[src/rtl/cnn_argmax_counter.sv]
// cnn_argmax_counter: scans the final-layer logits from the output memory,
// picks the arg-max class and reports it as a card. When the CARD_COUNT_EN
// macro is defined, it also keeps a Hi-Lo running count and a cards-seen
// counter. Without the macro, both counters read as constant 0 and
// clear_count is ignored.
module cnn_argmax_counter #(
    parameter int N_CLASSES = 53,
    parameter int ADDR_W    = 19,
    parameter int BASE_ADDR = 0,
    parameter int THRESH    = -128
) (
    input  logic              clk,
    input  logic              reset,
    input  logic              start,
    input  logic              clear_count,
    output logic [ADDR_W-1:0] rd_addr,
    input  logic [7:0]        rd_data,
    output logic              busy,
    output logic              done,
    output logic [5:0]        class_idx,
    output logic [7:0]        class_score,
    output logic              card_valid,
    output logic [7:0]        running_count,
    output logic [15:0]       cards_seen
);

    typedef enum logic [1:0] {S_IDLE, S_SCAN, S_DRAIN, S_DONE} state_t;

    localparam logic [5:0]        LAST_IDX = 6'(N_CLASSES - 1);
    localparam logic [5:0]        N_CARDS  = 6'd52;
    localparam logic [ADDR_W-1:0] BASE     = ADDR_W'(BASE_ADDR);
    localparam logic signed [7:0] THRESH_S = 8'(THRESH);

    state_t            state_q, state_d;
    logic              launch;
    logic [5:0]        idx_q;
    logic [3:0]        rank_q;
    logic [ADDR_W-1:0] rd_addr_q;
    logic              cmp_vld_q;
    logic [5:0]        cmp_idx_q;
    logic [3:0]        cmp_rank_q;
    logic [5:0]        best_idx_q, best_idx_d;
    logic [7:0]        best_score_q, best_score_d;
    logic [3:0]        best_rank_q, best_rank_d;
    logic              update;
    logic              card_valid_d;
    logic [5:0]        class_idx_q;
    logic [7:0]        class_score_q;
    logic              card_valid_q;

    // State register.
    always_ff @(posedge clk) begin
        if (reset) state_q <= S_IDLE;
        else       state_q <= state_d;
    end

    // Next-state logic; a start is only accepted in IDLE or DONE.
    always_comb begin
        state_d = state_q;
        launch  = 1'b0;
        case (state_q)
            S_IDLE: begin
                if (start) begin
                    state_d = S_SCAN;
                    launch  = 1'b1;
                end
            end
            S_SCAN:  if (idx_q == LAST_IDX) state_d = S_DRAIN;
            S_DRAIN: state_d = S_DONE;
            S_DONE: begin
                if (start) begin
                    state_d = S_SCAN;
                    launch  = 1'b1;
                end else begin
                    state_d = S_IDLE;
                end
            end
            default: state_d = S_IDLE;
        endcase
    end

    assign busy    = (state_q == S_SCAN) || (state_q == S_DRAIN);
    assign done    = (state_q == S_DONE);
    assign rd_addr = rd_addr_q;
    assign update  = (state_q == S_DRAIN);

    // Address/index walker. The rank counter wraps 12->0 alongside the index, so index mod 13 needs no divider.
    always_ff @(posedge clk) begin
        if (reset || launch) begin
            idx_q     <= '0;
            rank_q    <= '0;
            rd_addr_q <= BASE;
        end else if (state_q == S_SCAN && idx_q != LAST_IDX) begin
            idx_q     <= idx_q + 6'd1;
            rank_q    <= (rank_q == 4'd12) ? 4'd0 : rank_q + 4'd1;
            rd_addr_q <= rd_addr_q + 1'b1;
        end
    end

    // Delay the issued index by one cycle to line it up with the memory read latency.
    always_ff @(posedge clk) begin
        if (reset) begin
            cmp_vld_q  <= 1'b0;
            cmp_idx_q  <= '0;
            cmp_rank_q <= '0;
        end else begin
            cmp_vld_q  <= (state_q == S_SCAN);
            cmp_idx_q  <= idx_q;
            cmp_rank_q <= rank_q;
        end
    end

    // Running best: load on the first logit, then replace only on a strictly greater score.
    always_comb begin
        best_idx_d   = best_idx_q;
        best_score_d = best_score_q;
        best_rank_d  = best_rank_q;
        if (cmp_vld_q && (cmp_idx_q == 6'd0 ||
                          $signed(rd_data) > $signed(best_score_q))) begin
            best_idx_d   = cmp_idx_q;
            best_score_d = rd_data;
            best_rank_d  = cmp_rank_q;
        end
    end

    // Best-so-far registers.
    always_ff @(posedge clk) begin
        if (reset) begin
            best_idx_q   <= '0;
            best_score_q <= '0;
            best_rank_q  <= '0;
        end else begin
            best_idx_q   <= best_idx_d;
            best_score_q <= best_score_d;
            best_rank_q  <= best_rank_d;
        end
    end

    // The last compare lands in DRAIN, so the results take the combinational best.
    assign card_valid_d = (best_idx_d < N_CARDS) && ($signed(best_score_d) >= THRESH_S);

    // Result registers, loaded on the DRAIN->DONE edge.
    always_ff @(posedge clk) begin
        if (reset) begin
            class_idx_q   <= '0;
            class_score_q <= '0;
            card_valid_q  <= 1'b0;
        end else if (update) begin
            class_idx_q   <= best_idx_d;
            class_score_q <= best_score_d;
            card_valid_q  <= card_valid_d;
        end
    end

    assign class_idx   = class_idx_q;
    assign class_score = class_score_q;
    assign card_valid  = card_valid_q;

`ifdef CARD_COUNT_EN
    logic signed [1:0] hilo_delta;
    logic signed [8:0] count_sum;
    logic [7:0]        count_sat;
    logic [7:0]        running_count_q;
    logic [15:0]       cards_seen_q;

    // Hi-Lo weight: cards 2-6 count +1, 7-9 count 0, and ten through ace count -1.
    always_comb begin
        hilo_delta = -2'sd1;
        if (best_rank_d >= 4'd1 && best_rank_d <= 4'd5)      hilo_delta = 2'sd1;
        else if (best_rank_d >= 4'd6 && best_rank_d <= 4'd8) hilo_delta = 2'sd0;
        count_sum = $signed({running_count_q[7], running_count_q}) +
                    {{7{hilo_delta[1]}}, hilo_delta};
        count_sat = count_sum[7:0];
        if (count_sum > 9'sd127)       count_sat = 8'h7f;
        else if (count_sum < -9'sd128) count_sat = 8'h80;
    end

    // Counters; a clear wins over a coincident update.
    always_ff @(posedge clk) begin
        if (reset || clear_count) begin
            running_count_q <= '0;
            cards_seen_q    <= '0;
        end else if (update && card_valid_d) begin
            running_count_q <= count_sat;
            cards_seen_q    <= cards_seen_q + 16'd1;
        end
    end

    assign running_count = running_count_q;
    assign cards_seen    = cards_seen_q;
`else
    logic unused_count_inputs;
    assign unused_count_inputs = ^{clear_count, best_rank_q};
    assign running_count       = '0;
    assign cards_seen          = '0;
`endif

endmodule

[config.mk]
export PLATFORM = ihp-sg13g2
export DESIGN_NAME = cnn_argmax_counter
export DESIGN_NICKNAME = d
export VERILOG_FILES = /design/src/rtl/cnn_argmax_counter.sv
export SDC_FILE = /design/constraint.sdc
export NUM_CORES = 1
export LEC_CHECK = 0
export BUFFER_PORTS_ARGS = -buffer_cell sg13g2_buf_2
export CORE_MARGIN = 18
export CORE_UTILIZATION = 44
export CTS_CLUSTER_SIZE = 4
export DETAILED_ROUTE_END_ITERATION = 8
export PLACE_DENSITY = 0.7
export SYNTH_ARGS = -nofsm -noshare
export SYNTH_HDL_FRONTEND = slang
export SYNTH_SLANG_ARGS = --single-unit
[constraint.sdc]
create_clock -name clk -period 1.2 [get_ports clk]
set_input_delay 0.18 -clock clk [delete_from_list [all_inputs] [get_ports clk]]
set_output_delay 0.18 -clock clk [all_outputs]
set_load 0.02 [all_outputs]
==> impl_metrics.yaml <==
run_status:
  status: "complete, but fails checks"
  failed_checks: "fanout limit, setup timing"
critical_path:
  crit_path_start_kind: "register"
  endpoint_kind: "register"
  rr_worst_depth: 8
  required_ns: 1.41
  r2r_end: "class_score[0]"
  crit_type: "reg2reg"
  timing.rr.start: "best_score_q[0]"
  cp_max_fo: 7
  rrSetupSlack_ns: -0.06
  crit_arrival_ns: 1.46
clocking:
  path_clk_slew_ns: 0.03
  htree_levels: 4
  clk_latency_ns: 0.33
  cts_made_buffers: 17
  clock-sinks: 63
  cts_tree: "built"
  root_buffer: "buf_4"
  cts.path.max_buffers: 2
final_layout:
  nFillCells: 731
  final_nets: 538
  antenna_cells: 0
  area_growth_pct: 31.2
  design_area_sq_um: 7620
  multi_input_area_sq_um: 2340
  drive_above_1_share_pct: 18.7
  seqCellArea_sq_um: 3100
  stdcell_count: 539
power_and_ir_drop:
  p_leak_nw: 366
  powerDensity_nw_per_um2: 645
  irDropWorstVdd_mv: 8.82
synth:
  ys_seq_area_share_pct: 53.2
  synth_cell_type_count: 28
  synth.most_common_cell: "dfrbpq_1"
  ys.flop_type: "dfrbpq_1"
  netlist.area_leader.share_pct: 53.2
  ys_top_cells_by_area: "dfrbpq_1 (53%), a21oi_1 (6.3%), o21ai_1 (5.3%)"
  synth_common_cells: "dfrbpq_1 (63), a21oi_1 (40), nor2_1 (40), buf_1 (34), o21ai_1 (34)"
  yosys_warnings: 1
  yosys_register_bits: 63
  synth_top_area_cell: "dfrbpq_1"
  synth.avg_cell_area_sq_um: 16.4
  netlist_instances: 353
  netlist_area_sq_um: 5800
placement:
  place_congestion: 0.496
  dpl.cell_count: 496
  port_buffers: 46
  dpl.hpwl_mm: 8.40
  place_area_sq_um: 6940
detailed_routing:
  wl_per_cell_microns: 20.3
  routed_wl_mm: 11.0
  ant_nets: 0
  drtIter0Drc: 125
  drc_errors: 0
  firstDrtPassIters: 4
  via_per_inst: 5.03
  route.vias.total: 2711
min_path:
  holdPathStages: 3
  holdCritStartpoint: "start"
  min_path_type: "in2reg"
  hold_end: "state_q[0]"
floorplanning:
  initial_core_util_pct: 44.8
  die_height_microns: 151
  rows: 30
  ioPinCount: 72
  tap_cells: 0
  core_area_sq_um: 13000
  die_x_microns: 151
  dieArea_sq_um: 22800
sta:
  skew_ns: 0.00389
  finalSetupViolCount: 23
  fmax_mhz: 795
  fanout_violations: 1
  worst_pin_slew_ns: 0.206
  postLayoutSetupSlackWorst_ns: -0.0585
  slew_viol_final: 0
  hold_viol: 0
  rsz0062_at_grt: "true"
  fin_crit_sh_pct: 105
  min_period_ns: 1.26
  tns_ns: -0.719
  slew_headroom_pct: 91.8
flow_run:
  max_cap_viol_count: 0
global_route:
  grt_max_degree: 17
  grt_pass1_vias: 2809
  antenna_found_initial: 0
  grt_util_all_layers_pct: 6.65
  grt_overflow_total: 0
  grt_pass1_wl_mm: 17.1
-- placed cells by master, fill, tap and decap left out --
master / Yosys / final
dfrbpq_2: 0 / 8
o21ai_1: 34 / 34
buf_8: 2 / 19
and3_1: 16 / 16
nor2_2: 0 / 1
buf_2: 5 / 57
buf_4: 1 / 4
nor2b_2: 1 / 4
nor3_2: 2 / 3
nor2b_1: 8 / 5
nand2_1: 24 / 21
nor3_1: 3 / 2
and4_2: 0 / 1
nor4_1: 3 / 2
xnor2_1: 12 / 12
inv_1: 11 / 12
nand2_2: 0 / 3
or2_1: 2 / 2
dfrbpq_1: 63 / 55
a22oi_1: 2 / 2
xor2_1: 13 / 13
dlygate4sd3_1: 0 / 1
buf_1: 34 / 61
tiehi: 1 / 63
nand3_1: 7 / 7
a21oi_1: 40 / 40
nor4_2: 0 / 1
and2_1: 2 / 2
nand4_1: 11 / 11
tielo: 1 / 24
nand2b_1: 9 / 9
and4_1: 3 / 2
a221oi_1: 3 / 3
nor2_1: 40 / 39
-- metrics by stage --
step	setup WS [ns]	util, %	total power [mW]	hold WS, ns
after detailed placement	-0.119	53.6	3.17	0.300
after global routing	-0.154	58.8	5.08	0.0323
after floorplan	0.0143	-	3.11	0.276
after CTS	-0.0574	58.0	4.93	0.0474
after global placement	-0.0380	53.6	3.16	0.300
final	-0.0585	58.8	4.91	0.0570
-- worst max path at each step --
stage                          from         endpoint  depth (start not counted)
global placement         rd_data[0]       card_valid                          8
detailed placement       rd_data[0]  best_score_q[5]                          8
CTS                 best_score_q[0]  best_score_q[5]                          7
global route        best_score_q[0]    best_idx_q[0]                          8
finish              best_score_q[0]   class_score[0]                          8
floorplan                rd_addr[3]      rd_addr[12]                          7
-- registers in the layout, summed over array words and instances, names as in the netlist, 2 cells and up --
register      flops
idx_q             6
best_score_q      8
class_score       8
best_idx_q        6
rd_addr          19
state_q           2
cmp_idx_q         6
class_idx         6
-- metal layers --
| metal | wire (microns) | global-route usage [%] | part of all wire, % | vias to the layer above |
|---|---|---|---|---|
| Metal5 | 0 | 0 | 0 | - |
| Metal4 | 132 | 0.102 | 1.2 | 0 |
| Metal2 | 6590 | 18.0 | 60 | 1181 |
| Metal1 | - | - | - | 1500 |
| Metal3 | 4240 | 9.44 | 39 | 30 |
-- final cells by class --
type | instances | share of cell area [%]
repair buffers | 111 | 13.0
flip-flops and latches | 63 | 40.7
multi-input cells | 235 | 30.7
clock inverters | 1 | 0.0715
tie cells | 87 | 8.29
inverters | 11 | 0.786
clock buffers | 31 | 6.48
-- critical path, stage by stage (launching register included) --
cell and delay (ns):
dfrbpq_1 0.17, nand2b_1 0.11, a221oi_1 0.16, a221oi_1 0.15
o21ai_1 0.15, buf_2 0.15, buf_1 0.09, o21ai_1 0.08
a21oi_1 0.08
-- where the power goes --
| group | switching (mW) | internal, mW |
|---|---|---|
| Combinational | 0.172 | 0.0935 |
| Clock | 0.607 | 1.14 |
| Sequential | 0.0159 | 2.88 |
-- cells by family after synthesis --
group,count (synthesis),synth area share (%)
flip-flops,63,53.2
other,2,0.250
AO/OA/AOI/OAI,79,12.7
AND/OR/NAND/NOR,131,20.5
buffers and inverters,53,7.13
XOR/XNOR,25,6.25
-- what timing repair did --
action | CTS | global route
gates resized for setup | 5 | 16
setup buffers | 6 | 5
hold buffers | 1 | 0
endpoints found under the hold margin | 1 | 0
gates cloned | 0 | 0
pin swaps | 21 | 25
setup endpoints to repair | 33 | 43
(Power assumes the default switching activity.)
